===== src/rtl/addarb.sv =====
// Two-requester round-robin front end for a shared external N-bit adder.
// Each transaction: IDLE (grant, latch operands) -> EXEC (capture sum) -> DONE (hold until owner ACK).
module addarb #(
    parameter int N = 32
) (
    input  logic         clk,
    input  logic         reset,
    input  logic         req0,
    input  logic         req1,
    input  logic         sub0,
    input  logic         sub1,
    input  logic [N-1:0] a0,
    input  logic [N-1:0] b0,
    input  logic [N-1:0] a1,
    input  logic [N-1:0] b1,
    input  logic         ack0,
    input  logic         ack1,
    output logic         gnt0,
    output logic         gnt1,
    output logic         vld0,
    output logic         vld1,
    output logic [N-1:0] add_a,
    output logic [N-1:0] add_b,
    output logic         add_cin,
    input  logic [N-1:0] add_sum,
    input  logic         add_cout,
    input  logic         add_ovf,
    output logic [N-1:0] res,
    output logic         co,
    output logic         ov,
    output logic         busy
);

    typedef enum logic [1:0] {
        IDLE,
        EXEC,
        DONE
    } state_t;

    state_t state;
    logic   owner;
    logic   last;
    logic   win_sub;
    logic [N-1:0] win_a;
    logic [N-1:0] win_b;

    // Grant is decided in the IDLE cycle itself so the winner samples its operands
    // on the same edge; gated by reset so nothing is granted while reset is held.
    always_comb begin
        gnt0 = 1'b0;
        gnt1 = 1'b0;
        if (!reset && state == IDLE) begin
            if (req0 && (!req1 || last)) begin
                gnt0 = 1'b1;
            end else if (req1) begin
                gnt1 = 1'b1;
            end
        end
    end

    always_comb begin
        win_sub = gnt1 ? sub1 : sub0;
        win_a   = gnt1 ? a1 : a0;
        win_b   = gnt1 ? b1 : b0;
    end

    assign busy = (state != IDLE);
    assign vld0 = (state == DONE) && !owner;
    assign vld1 = (state == DONE) && owner;

    always_ff @(posedge clk or posedge reset) begin
        if (reset) begin
            state   <= IDLE;
            owner   <= 1'b0;
            last    <= 1'b1;
            add_a   <= '0;
            add_b   <= '0;
            add_cin <= 1'b0;
            res     <= '0;
            co      <= 1'b0;
            ov      <= 1'b0;
        end else begin
            case (state)
                IDLE: begin
                    if (gnt0 || gnt1) begin
                        owner   <= gnt1;
                        last    <= gnt1;
                        add_a   <= win_a;
                        // Subtraction is A + ~B + 1 through the same adder.
                        add_b   <= win_sub ? ~win_b : win_b;
                        add_cin <= win_sub;
                        state   <= EXEC;
                    end
                end
                EXEC: begin
                    res   <= add_sum;
                    co    <= add_cout;
                    ov    <= add_ovf;
                    state <= DONE;
                end
                DONE: begin
                    if (owner ? ack1 : ack0) begin
                        state <= IDLE;
                    end
                end
                default: state <= IDLE;
            endcase
        end
    end

endmodule


===== config.mk =====
export PLATFORM = ihp-sg13g2
export DESIGN_NAME = addarb
export DESIGN_NICKNAME = d
export VERILOG_FILES = /design/src/rtl/addarb.sv
export SDC_FILE = /design/constraint.sdc
export NUM_CORES = 1
export LEC_CHECK = 0
export BUFFER_PORTS_ARGS = -buffer_cell sg13g2_buf_2
export CAP_MARGIN = 20
export CORE_AREA = 24 24 135 220
export DETAILED_ROUTE_END_ITERATION = 10
export DIE_AREA = 0 0 159 244
export GPL_ROUTABILITY_DRIVEN = 0
export PLACE_DENSITY = 0.87
export SETUP_SLACK_MARGIN = 0.1
export SLEW_MARGIN = 20
export SYNTH_ARGS = -nofsm -noshare
export SYNTH_HDL_FRONTEND = slang
export SYNTH_SLANG_ARGS = --single-unit

===== constraint.sdc =====
create_clock -name clk -period 2.85 [get_ports clk]
set_input_delay 0.1425 -clock clk [delete_from_list [all_inputs] [get_ports clk]]
set_output_delay 0.1425 -clock clk [all_outputs]
set_load 0.005 [all_outputs]

==> flow_metrics.py, run 1 <==
metrics = {
    "clock_network": {
        "clk_path_buf_depth": 2,
        "root_buffer": "buf_8",
        "cts_setup_buffers": 0,
        "cts_resized": 0,
        "cts_tree": "built",
        "ctsHtreeMaxLevel": 4,
        "ctsHoldBuffers": 0,
        "cts_made_buffers": 17,
        "clock-sinks": 103,
        "cts.reportedPaths.clkPinSlew_ns": 0.03,
        "clk_latency_ns": 0.30,
    },
    "timing": {
        "fin_skew_ns": 0.00365,
        "drv_fanout": 1,
        "max_freq_ghz": 0.633,
        "hold_violations": 0,
        "setup_viol": 0,
        "fin_crit_ns": 1.58,
        "rsz0062_at_grt": "no",
        "worst_slew_pin_slew_ns": 0.390,
        "drv_slew": 0,
        "finalCritPeriodShare_pct": 55.4,
        "setup_slack_ns": 1.27,
        "fin_setup_tns_ns": 0,
        "relSlewSlack_pct": 84.4,
    },
    "routing": {
        "wl_per_cell_um": 32.2,
        "vias": 4804,
        "drt-initial-drc-count": 327,
        "antenna_left": 0,
        "vias_per_cell": 5.65,
        "detail_route.drc_violations": 0,
        "routed_wl_um": 27400,
        "firstDrtPassIters": 4,
    },
    "power_and_ir_drop": {
        "p_switching_w": 0.00140,
        "p_clk_share_pct": 21.6,
        "vdd_drop_max_uv": 4450,
        "p_seq_share_pct": 52.7,
        "power.density_mw_per_mm2": 467,
        "p_comb_share_pct": 25.7,
        "p_leak_nw": 630,
        "p_int_w": 0.00453,
        "swShare_pct": 23.6,
    },
    "placed_design": {
        "pre_cts_ws_ns": 1.29,
        "port_buffers": 273,
        "dp_hpwl_um": 22900,
        "dp_cells": 824,
    },
    "setup_path": {
        "criticalPathCategory": "reg2out",
        "critPathTopFamily": "buffers and inverters",
        "end_kind": "output pin",
        "worst-path-buf-inv": 4,
        "crit_required_ns": 2.71,
        "path_max_fanout": 8,
        "worstSetupStartpointType": "flip-flop",
        "worstPathCellList": "nor3_2, nand3_1, inv_4, buf_1, buf_1, buf_2",
        "cp_data_arrival_time_ns": 1.44,
        "critPathMaxStageDelay_ns": 0.24,
        "crit_slowest_cell": "buf_1",
        "cpMostUsedCell": "buf_1",
    },
    "logic_synthesis": {
        "synth-seq-cells": 103,
        "syn_inst": 525,
        "synth.distinct_cells": 22,
        "syn_nets": 695,
        "ys_seq_area_share_pct": 53.2,
        "netlist_area_sq_mm": 0.00948,
        "yosys_warnings": 1,
        "postSynthAreaPerCell_sq_um": 18.1,
    },
    "die": {
        "ios": 274,
        "dieWidth_um": 159,
        "die_h_um": 244,
        "die_area_sq_mm": 0.0388,
        "rows": 51,
        "initial_core_util_pct": 44.3,
        "core_region_area_sq_mm": 0.0214,
        "nWellTaps": 0,
    },
    "layout": {
        "drive_above_1_share_pct": 34.5,
        "area_growth_pct": 34.0,
        "final_common_cell": "buf_2",
        "antenna_cells": 0,
        "ff_latch_area_sq_mm": 0.00505,
        "nNetsFinal": 1014,
        "multi_input_area_sq_mm": 0.00383,
        "stdcell_count": 851,
        "final_cell_mix": "buf_2 (273), dfrbpq_1 (103), nand2_1 (99)",
        "fillCellCount": 1147,
    },
    "flow_run": {
        "max-cap-violations": 0,
    },
    "global_routing": {
        "antenna_found_initial": 0,
        "grt_pass1_vias": 4872,
        "grt_overflow": 0,
        "gr-usage-all-layers_pct": 9.46,
        "grt_pass1_wl_um": 39400,
        "grt_max_degree": 17,
    },
    "outcome": {
        "violations": "max-fanout violations",
        "status": "finished, violations left",
    },
    "min_path": {
        "worst_hold_path_type": "in2reg",
    },
}
## worst reg2reg max path: cells and delay by family, from the launching register on
family | cells | stage delay, ns
buffers and inverters | 4 | 0.66
and+or+nand+nor | 2 | 0.33
AOI/OAI and AO/OA | 2 | 0.22
DFF | 1 | 0.20
## cells by family after synthesis
group,after synthesis,synth area share [%]
buf+inv,48,6.36
flops,103,53.2
compound gates,69,6.66
simple gates,206,17.2
xor+xnor,64,9.80
mux,35,6.70
## flip-flops by register name, indices dropped and copies added (netlist names)
signal	cells
last	1
state	2
co	1
add_a	32
add_b	32
ov	1
owner	1
res	32
add_cin	1
## through the flow
stage          hold WS [ns]  util [%]  power [W]  cell area, sq um
2_1_floorplan         0.256         -    0.00384              9480
3_3_place_gp          0.271      55.6    0.00461             11900
3_5_place_dp          0.275      55.6    0.00467             11900
4_1_cts             0.00255      59.3    0.00598             12700
5_1_grt             0.00340      59.4    0.00622             12700
6_report             0.0251      59.4    0.00593             12700
## power groups by stage
| stage | combinational (W) | clock, W | sequential [W] |
|---|---|---|---|
| after CTS | 0.00155 | 0.00130 | 0.00313 |
| after floorplan | 0.000713 | 0 | 0.00312 |
| after global placement | 0.00150 | 0 | 0.00311 |
| after detailed placement | 0.00153 | 0 | 0.00314 |
| final | 0.00153 | 0.00128 | 0.00312 |
| after global routing | 0.00169 | 0.00136 | 0.00318 |
## path summary, 6_finish.rpt
kind | cells past startpoint | startpoint | end | slack (ns)
max in group asynchronous | 5 | reset | add_b[27] | 1.91
min in group asynchronous | 2 | reset | state[1] | 0.15
min reg2reg | 2 | add_b[5] | add_b[5] | 0.28
min | 3 | a1[23] | add_a[23] | 0.03
max reg2reg | 8 | state[1] | add_b[9] | 1.31
max | 6 | state[1] | gnt0 | 1.27
## layout make-up
type	count	share of cell area (%)
flip-flops and latches	103	39.7
inverters	7	0.400
clock buffers	17	5.90
clock inverters	9	0.386
multi-input cells	374	30.1
repair buffers	341	23.5
## Yosys cell counts
cell type	instances	share of area (%)
nand3_1	66	6.3
inv_2	1	0.077
mux2_1	35	6.7
o21ai_1	65	6.2
or2_1	1	0.096
xor2_1	64	9.8
nand2b_1	3	0.29
inv_4	2	0.23
buf_4	8	1.2
buf_8	8	2.0
buf_1	9	0.69
buf_2	15	1.4
a22oi_1	1	0.11
nor2_1	35	2.7
dfrbpq_1	103	53
a21oi_1	2	0.19
nor2b_1	1	0.096
a21o_1	1	0.13
nor3_2	1	0.17
buf_16	1	0.48
inv_1	4	0.23
nand2_1	99	7.6
## layer usage
| metal | up-vias | track usage [%] | part of all wire, % | wire (um) |
|---|---|---|---|---|
| Metal3 | 110 | 14.3 | 45 | 12300 |
| Metal1 | 2464 | - | - | - |
| Metal5 | - | 0 | 0 | 0 |
| Metal4 | 0 | 0.130 | 2.8 | 758 |
| Metal2 | 2230 | 24.8 | 52 | 14400 |
(Power assumes the default switching activity.)
==> run 2, diff against run 1 <==
--- a/config.mk
+++ b/config.mk
@@ -5,13 +5,14 @@
 export SDC_FILE = /design/constraint.sdc
 export NUM_CORES = 1
 export LEC_CHECK = 0
+export ABC_AREA = 1
 export BUFFER_PORTS_ARGS = -buffer_cell sg13g2_buf_2
 export CAP_MARGIN = 20
-export CORE_AREA = 24 24 135 220
+export CORE_AREA = 24 24 139 228
 export DETAILED_ROUTE_END_ITERATION = 10
-export DIE_AREA = 0 0 159 244
+export DIE_AREA = 0 0 163 252
 export GPL_ROUTABILITY_DRIVEN = 0
-export PLACE_DENSITY = 0.87
+export PLACE_DENSITY = 0.86
 export SETUP_SLACK_MARGIN = 0.1
 export SLEW_MARGIN = 20
 export SYNTH_ARGS = -nofsm -noshare
==> constraint.sdc (replaced) <==
create_clock -name clk -period 1.5 [get_ports clk]
set_input_delay 0.075 -clock clk [delete_from_list [all_inputs] [get_ports clk]]
set_output_delay 0.075 -clock clk [all_outputs]
set_load 0.005 [all_outputs]
==> flow_metrics.py, run 2 <==
metrics = {
    "layout": {
        "reg_top3": "add_a x32, add_b x32, res x32",
        "fillCellCount": 1044,
        "nNetsFinal": 1283,
        "ff_latch_area_sq_mm": 0.00505,
        "final_cell_mix": "buf_2 (288), nand2_1 (247), dfrbpq_1 (103)",
        "antenna_cells": 0,
        "multi_input_area_sq_mm": 0.00444,
        "drive_above_1_share_pct": 28.5,
        "area_growth_pct": 50.2,
        "final_common_cell": "buf_2",
    },
    "global_routing": {
        "gr-usage-all-layers_pct": 11.2,
        "grt_max_degree": 17,
        "grt_overflow": 0,
        "antenna_found_initial": 0,
        "grt_pass1_wl_um": 50000,
        "grt_pass1_vias": 6325,
    },
    "routing": {
        "vias": 6412,
        "wl_per_cell_um": 31.6,
        "routed_wl_um": 35400,
        "drt-initial-drc-count": 527,
        "antenna_left": 0,
        "vias_per_cell": 5.73,
        "firstDrtPassIters": 5,
        "detail_route.drc_violations": 0,
    },
    "setup_path": {
        "worstPathCellList": "nor3_2, nand2_2, buf_1, inv_4, a22oi_1, dlygate4sd3_1, o21ai_1",
        "crit_slowest_cell": "dlygate4sd3_1",
        "critPathMaxStageDelay_ns": 0.41,
        "r2r_slack_ns": 0.17,
        "criticalPathCategory": "reg2reg",
        "worstSetupStartpointType": "flip-flop",
        "cp_data_arrival_time_ns": 1.50,
        "crit_required_ns": 1.67,
        "path_max_fanout": 6,
        "end_kind": "flip-flop",
    },
    "placed_design": {
        "dp_hpwl_um": 24400,
        "port_buffers": 273,
        "pre_cts_ws_ns": 0.150,
    },
    "power_and_ir_drop": {
        "p_leak_nw": 625,
        "vdd_drop_max_uv": 17300,
        "power.density_mw_per_mm2": 823,
    },
    "clock_network": {
        "clk_path_buf_depth": 2,
        "root_buffer": "buf_8",
        "clock-sinks": 103,
        "clk_latency_ns": 0.30,
        "ctsHtreeMaxLevel": 4,
        "cts.reportedPaths.clkPinSlew_ns": 0.03,
        "cts_tree": "built",
        "cts_made_buffers": 17,
    },
    "timing": {
        "setup_viol": 0,
        "drv_fanout": 1,
        "fin_setup_tns_ns": 0,
        "fin_skew_ns": 0.00887,
        "worst_slew_pin_slew_ns": 0.263,
        "max_freq_ghz": 0.752,
        "drv_slew": 0,
        "fin_crit_ns": 1.33,
        "hold_violations": 0,
        "rsz0062_at_grt": "yes",
        "whs_ns": 0.0148,
        "setup_slack_ns": 0.171,
        "finalCritPeriodShare_pct": 88.6,
        "relSlewSlack_pct": 89.5,
    },
    "logic_synthesis": {
        "synth_comb_area_leader": "simple AND/OR/NAND/NOR gates",
        "synth-xor-area-share_pct": 0,
        "synth.most_common_cell": "nand2_1",
        "synth.distinct_cells": 21,
        "synth_top_area_share_pct": 49.5,
        "syn_nets": 845,
        "yosysTopAreaCell": "dfrbpq_1",
        "postSynthAreaPerCell_sq_um": 15.1,
        "netlist_area_sq_mm": 0.0102,
        "syn_inst": 675,
        "ys_seq_area_share_pct": 49.5,
        "synth-simple-area-share_pct": 31.8,
        "synth_compound_area_share_pct": 5.58,
        "synth.area.top_cells": "dfrbpq_1 (49%), nand2_1 (18%), nand3_1 (6.6%), mux2_1 (6.0%), nand3b_1 (3.9%)",
        "synth_common_cells": "nand2_1 (248), dfrbpq_1 (103), nand3_1 (74), inv_1 (36), nand2b_1 (35)",
        "synth-seq-cells": 103,
        "yosys_warnings": 1,
        "ys.flop_type": "dfrbpq_1",
        "synth.area.mux_share_pct": 6.05,
    },
    "die": {
        "die_area_sq_mm": 0.0411,
        "dieWidth_um": 163,
        "initial_core_util_pct": 44.4,
        "die_h_um": 252,
        "core_region_area_sq_mm": 0.0230,
        "nWellTaps": 0,
        "rows": 53,
        "ios": 274,
    },
    "flow_run": {
        "max-cap-violations": 0,
    },
    "min_path": {
        "worst_hold_path_type": "in2reg",
    },
    "outcome": {
        "status": "finished, violations left",
        "violations": "max-fanout violations",
    },
}
run 2: final cells by class:
| cell class | count | area share, % |
|---|---|---|
| clock buffer | 17 | 4.89 |
| inverter | 38 | 1.42 |
| sequential | 103 | 32.9 |
| timing repair buffer | 468 | 31.5 |
| clock inverter | 9 | 0.320 |
| multi-input combinational | 485 | 28.9 |
run 2: routing by layer:
| layer | up-vias | GRT usage, % | wire (um) |
|---|---|---|---|
| Metal1 | 3172 | - | - |
| Metal3 | 238 | 17.5 | 15800 |
| Metal5 | - | 0.0436 | 39 |
| Metal2 | 3000 | 27.7 | 17900 |
| Metal4 | 2 | 0.612 | 1660 |
run 2: cell families after synthesis:
| logic type | after synthesis |
|---|---|
| simple gates | 394 |
| buf+inv | 87 |
| compound gates | 57 |
| mux | 34 |
| flops | 103 |
run 2: power breakdown:
part	internal (W)	switching [W]
Clock	0.00162	0.000858
Combinational	0.00194	0.00208
Sequential	0.00558	0.000538
run 2: metrics by stage:
stage,cell area (sq um),instances,total power [W],util [%]
floorplan,10200,675,0.00780,-
global placement,13000,1000,0.00958,56.5
detailed placement,13000,1002,0.00971,56.6
CTS,15300,1118,0.0124,66.4
global route,15300,1120,0.0132,66.7
finish,15300,1120,0.0126,66.7
run 2: final timing paths:
| path | startpoint | to | cells past startpoint |
|---|---|---|---|
| min | ack1 | state[1] | 3 |
| max in group asynchronous | reset | res[24] | 4 |
| min in group asynchronous | reset | owner | 2 |
| max | state[0] | add_a[27] | 7 |
| min reg2reg | add_b[28] | add_b[28] | 2 |
| max reg2reg | state[0] | add_a[27] | 7 |
run 2: timing repair:
item | in CTS | in global routing
setup buffers | 0 | 0
hold buffers | 90 | 2
setup endpoints to repair | 2 | 21
hold endpoints to repair | 65 | 2
resized for setup | 1 | 8
pin swaps | 0 | 1
run 2: worst max-delay path: cells and delay by family (launching register included):
family,cells,cell delay (ns)
DFF,1,0.21
buffers and inverters,3,0.60
and+or+nand+nor,2,0.28
AOI/OAI and AO/OA,2,0.12
==> run 3, diff against run 2 <==
--- a/config.mk
+++ b/config.mk
@@ -13,7 +13,7 @@
 export DIE_AREA = 0 0 163 252
 export GPL_ROUTABILITY_DRIVEN = 0
 export PLACE_DENSITY = 0.86
-export SETUP_SLACK_MARGIN = 0.1
+export SETUP_SLACK_MARGIN = 0.3
 export SLEW_MARGIN = 20
 export SYNTH_ARGS = -nofsm -noshare
 export SYNTH_HDL_FRONTEND = slang
==> flow_metrics.py, run 3 (same netlist as run 2, synthesis figures left out) <==
metrics = {
    "setup_path": {
        "criticalPathCategory": "reg2out",
        "crit_required_ns": 1.42,
        "end_kind": "output pin",
        "worstSetupStartpointType": "flip-flop",
        "path_max_fanout": 7,
        "cp_data_arrival_time_ns": 1.13,
    },
    "routing": {
        "routed_wl_um": 35900,
        "firstDrtPassIters": 4,
        "antenna_left": 0,
        "detail_route.drc_violations": 0,
        "wl_metal3_um": 16000,
        "wl_metal4_um": 1610,
        "wl_per_cell_um": 31.5,
        "vias_per_cell": 5.77,
        "vias": 6584,
        "wl_metal2_um": 18300,
        "drt-initial-drc-count": 596,
    },
    "placed_design": {
        "pre_cts_ws_ns": 0.150,
        "port_buffers": 273,
        "dp_hpwl_um": 24400,
    },
    "clock_network": {
        "clk_path_buf_depth": 2,
        "cts_made_buffers": 17,
        "cts.reportedPaths.clkPinSlew_ns": 0.03,
        "clk_latency_ns": 0.30,
        "root_buffer": "buf_8",
        "ctsHtreeMaxLevel": 4,
        "clock-sinks": 103,
        "cts_tree": "built",
    },
    "global_routing": {
        "gr-usage-all-layers_pct": 11.2,
        "grt_pass1_vias": 6376,
        "grt_pass1_wl_um": 50100,
        "grt_max_degree": 17,
        "grt_overflow": 0,
        "antenna_found_initial": 0,
    },
    "die": {
        "initial_core_util_pct": 44.4,
        "rows": 53,
        "dieWidth_um": 163,
        "nWellTaps": 0,
        "die_h_um": 252,
        "die_area_sq_mm": 0.0411,
        "core_region_area_sq_mm": 0.0230,
        "ios": 274,
    },
    "timing": {
        "rsz0062_at_grt": "yes",
        "setup_viol": 0,
        "fin_setup_tns_ns": 0,
        "fin_skew_ns": 0.00536,
        "max_freq_ghz": 0.833,
        "worst_slew_pin_slew_ns": 0.275,
        "drv_slew": 0,
        "drv_fanout": 1,
        "setup_slack_ns": 0.300,
        "relSlewSlack_pct": 89.0,
        "hold_violations": 0,
        "finalCritPeriodShare_pct": 80.0,
        "fin_crit_ns": 1.20,
    },
    "layout": {
        "final_cell_mix": "buf_2 (295), nand2_1 (241), dfrbpq_1 (101)",
        "area_growth_pct": 57.1,
        "nNetsFinal": 1304,
        "final_common_cell": "buf_2",
        "fillCellCount": 979,
        "drive_above_1_share_pct": 32.8,
        "reg_top3": "add_a x32, add_b x32, res x32",
        "antenna_cells": 0,
    },
    "power_and_ir_drop": {
        "p_leak_nw": 604,
        "vdd_drop_max_uv": 11900,
        "power.density_mw_per_mm2": 811,
    },
    "outcome": {
        "violations": "max-fanout violations",
        "status": "finished, violations left",
    },
    "flow_run": {
        "max-cap-violations": 0,
    },
    "min_path": {
        "worst_hold_path_type": "in2reg",
    },
}
==> run 3: metrics by stage <==
stage	hold WS (ns)	power [W]	cell area, sq um	instances	utilization, %
6_report	0.0249	0.0130	16000	1141	69.7
5_1_grt	0.00278	0.0135	16000	1141	69.7
4_1_cts	0.000326	0.0125	15400	1123	67.2
3_5_place_dp	0.268	0.00971	13000	1002	56.6
3_3_place_gp	0.267	0.00958	13000	1000	56.5
2_1_floorplan	0.202	0.00780	10200	675	-
==> run 3: path summary, 6_finish.rpt <==
path,startpoint,to,slack (ns),depth (start not counted)
min in group asynchronous,reset,owner,0.07,2
setup / recovery,state[1],gnt1,0.30,6
hold reg to reg,add_b[27],add_b[27],0.30,2
max in group asynchronous,reset,res[24],0.84,4
setup reg to reg,state[1],add_b[6],0.32,10
hold / removal,a0[29],add_a[29],0.02,3
==> run 3: timing repair <==
action / CTS / global route
hold buffers: 90 / 1
resized for setup: 35 / 75
endpoints found under the setup margin: 54 / 61
pin swaps: 3 / 10
gates cloned: 0 / 0
hold endpoints to repair: 65 / 1
setup buffers: 5 / 17
==> run 3: worst max-delay path, cell delays in order (launching register included) <==
cell	delay, ns
dfrbpq_2	0.19
nor3_2	0.18
nand2_2	0.12
buf_2	0.11
inv_4	0.06
buf_8	0.09
buf_2	0.09
==> run 3: per-layer routing <==
metal	vias up	GRT usage (%)	part of all wire, %
Metal5	-	0	0.0084
Metal4	2	0.472	4.5
Metal3	249	17.3	44
Metal2	3121	27.9	51
Metal1	3212	-	-
==> run 3: layout make-up <==
| cell class | instances | area (sq um) | share of cell area (%) |
|---|---|---|---|
| inverter | 38 | 225 | 1.40 |
| multi-input combinational | 485 | 4460 | 27.8 |
| sequential | 103 | 5050 | 31.5 |
| clock buffer | 17 | 749 | 4.68 |
| clock inverter | 9 | 49.0 | 0.306 |
| timing repair buffer | 489 | 5490 | 34.3 |
==> run 3: power breakdown <==
group	internal, W	switching (W)
combinational	0.00227	0.00216
sequential	0.00559	0.000519
clock	0.00161	0.000842
total	0.00948	0.00352
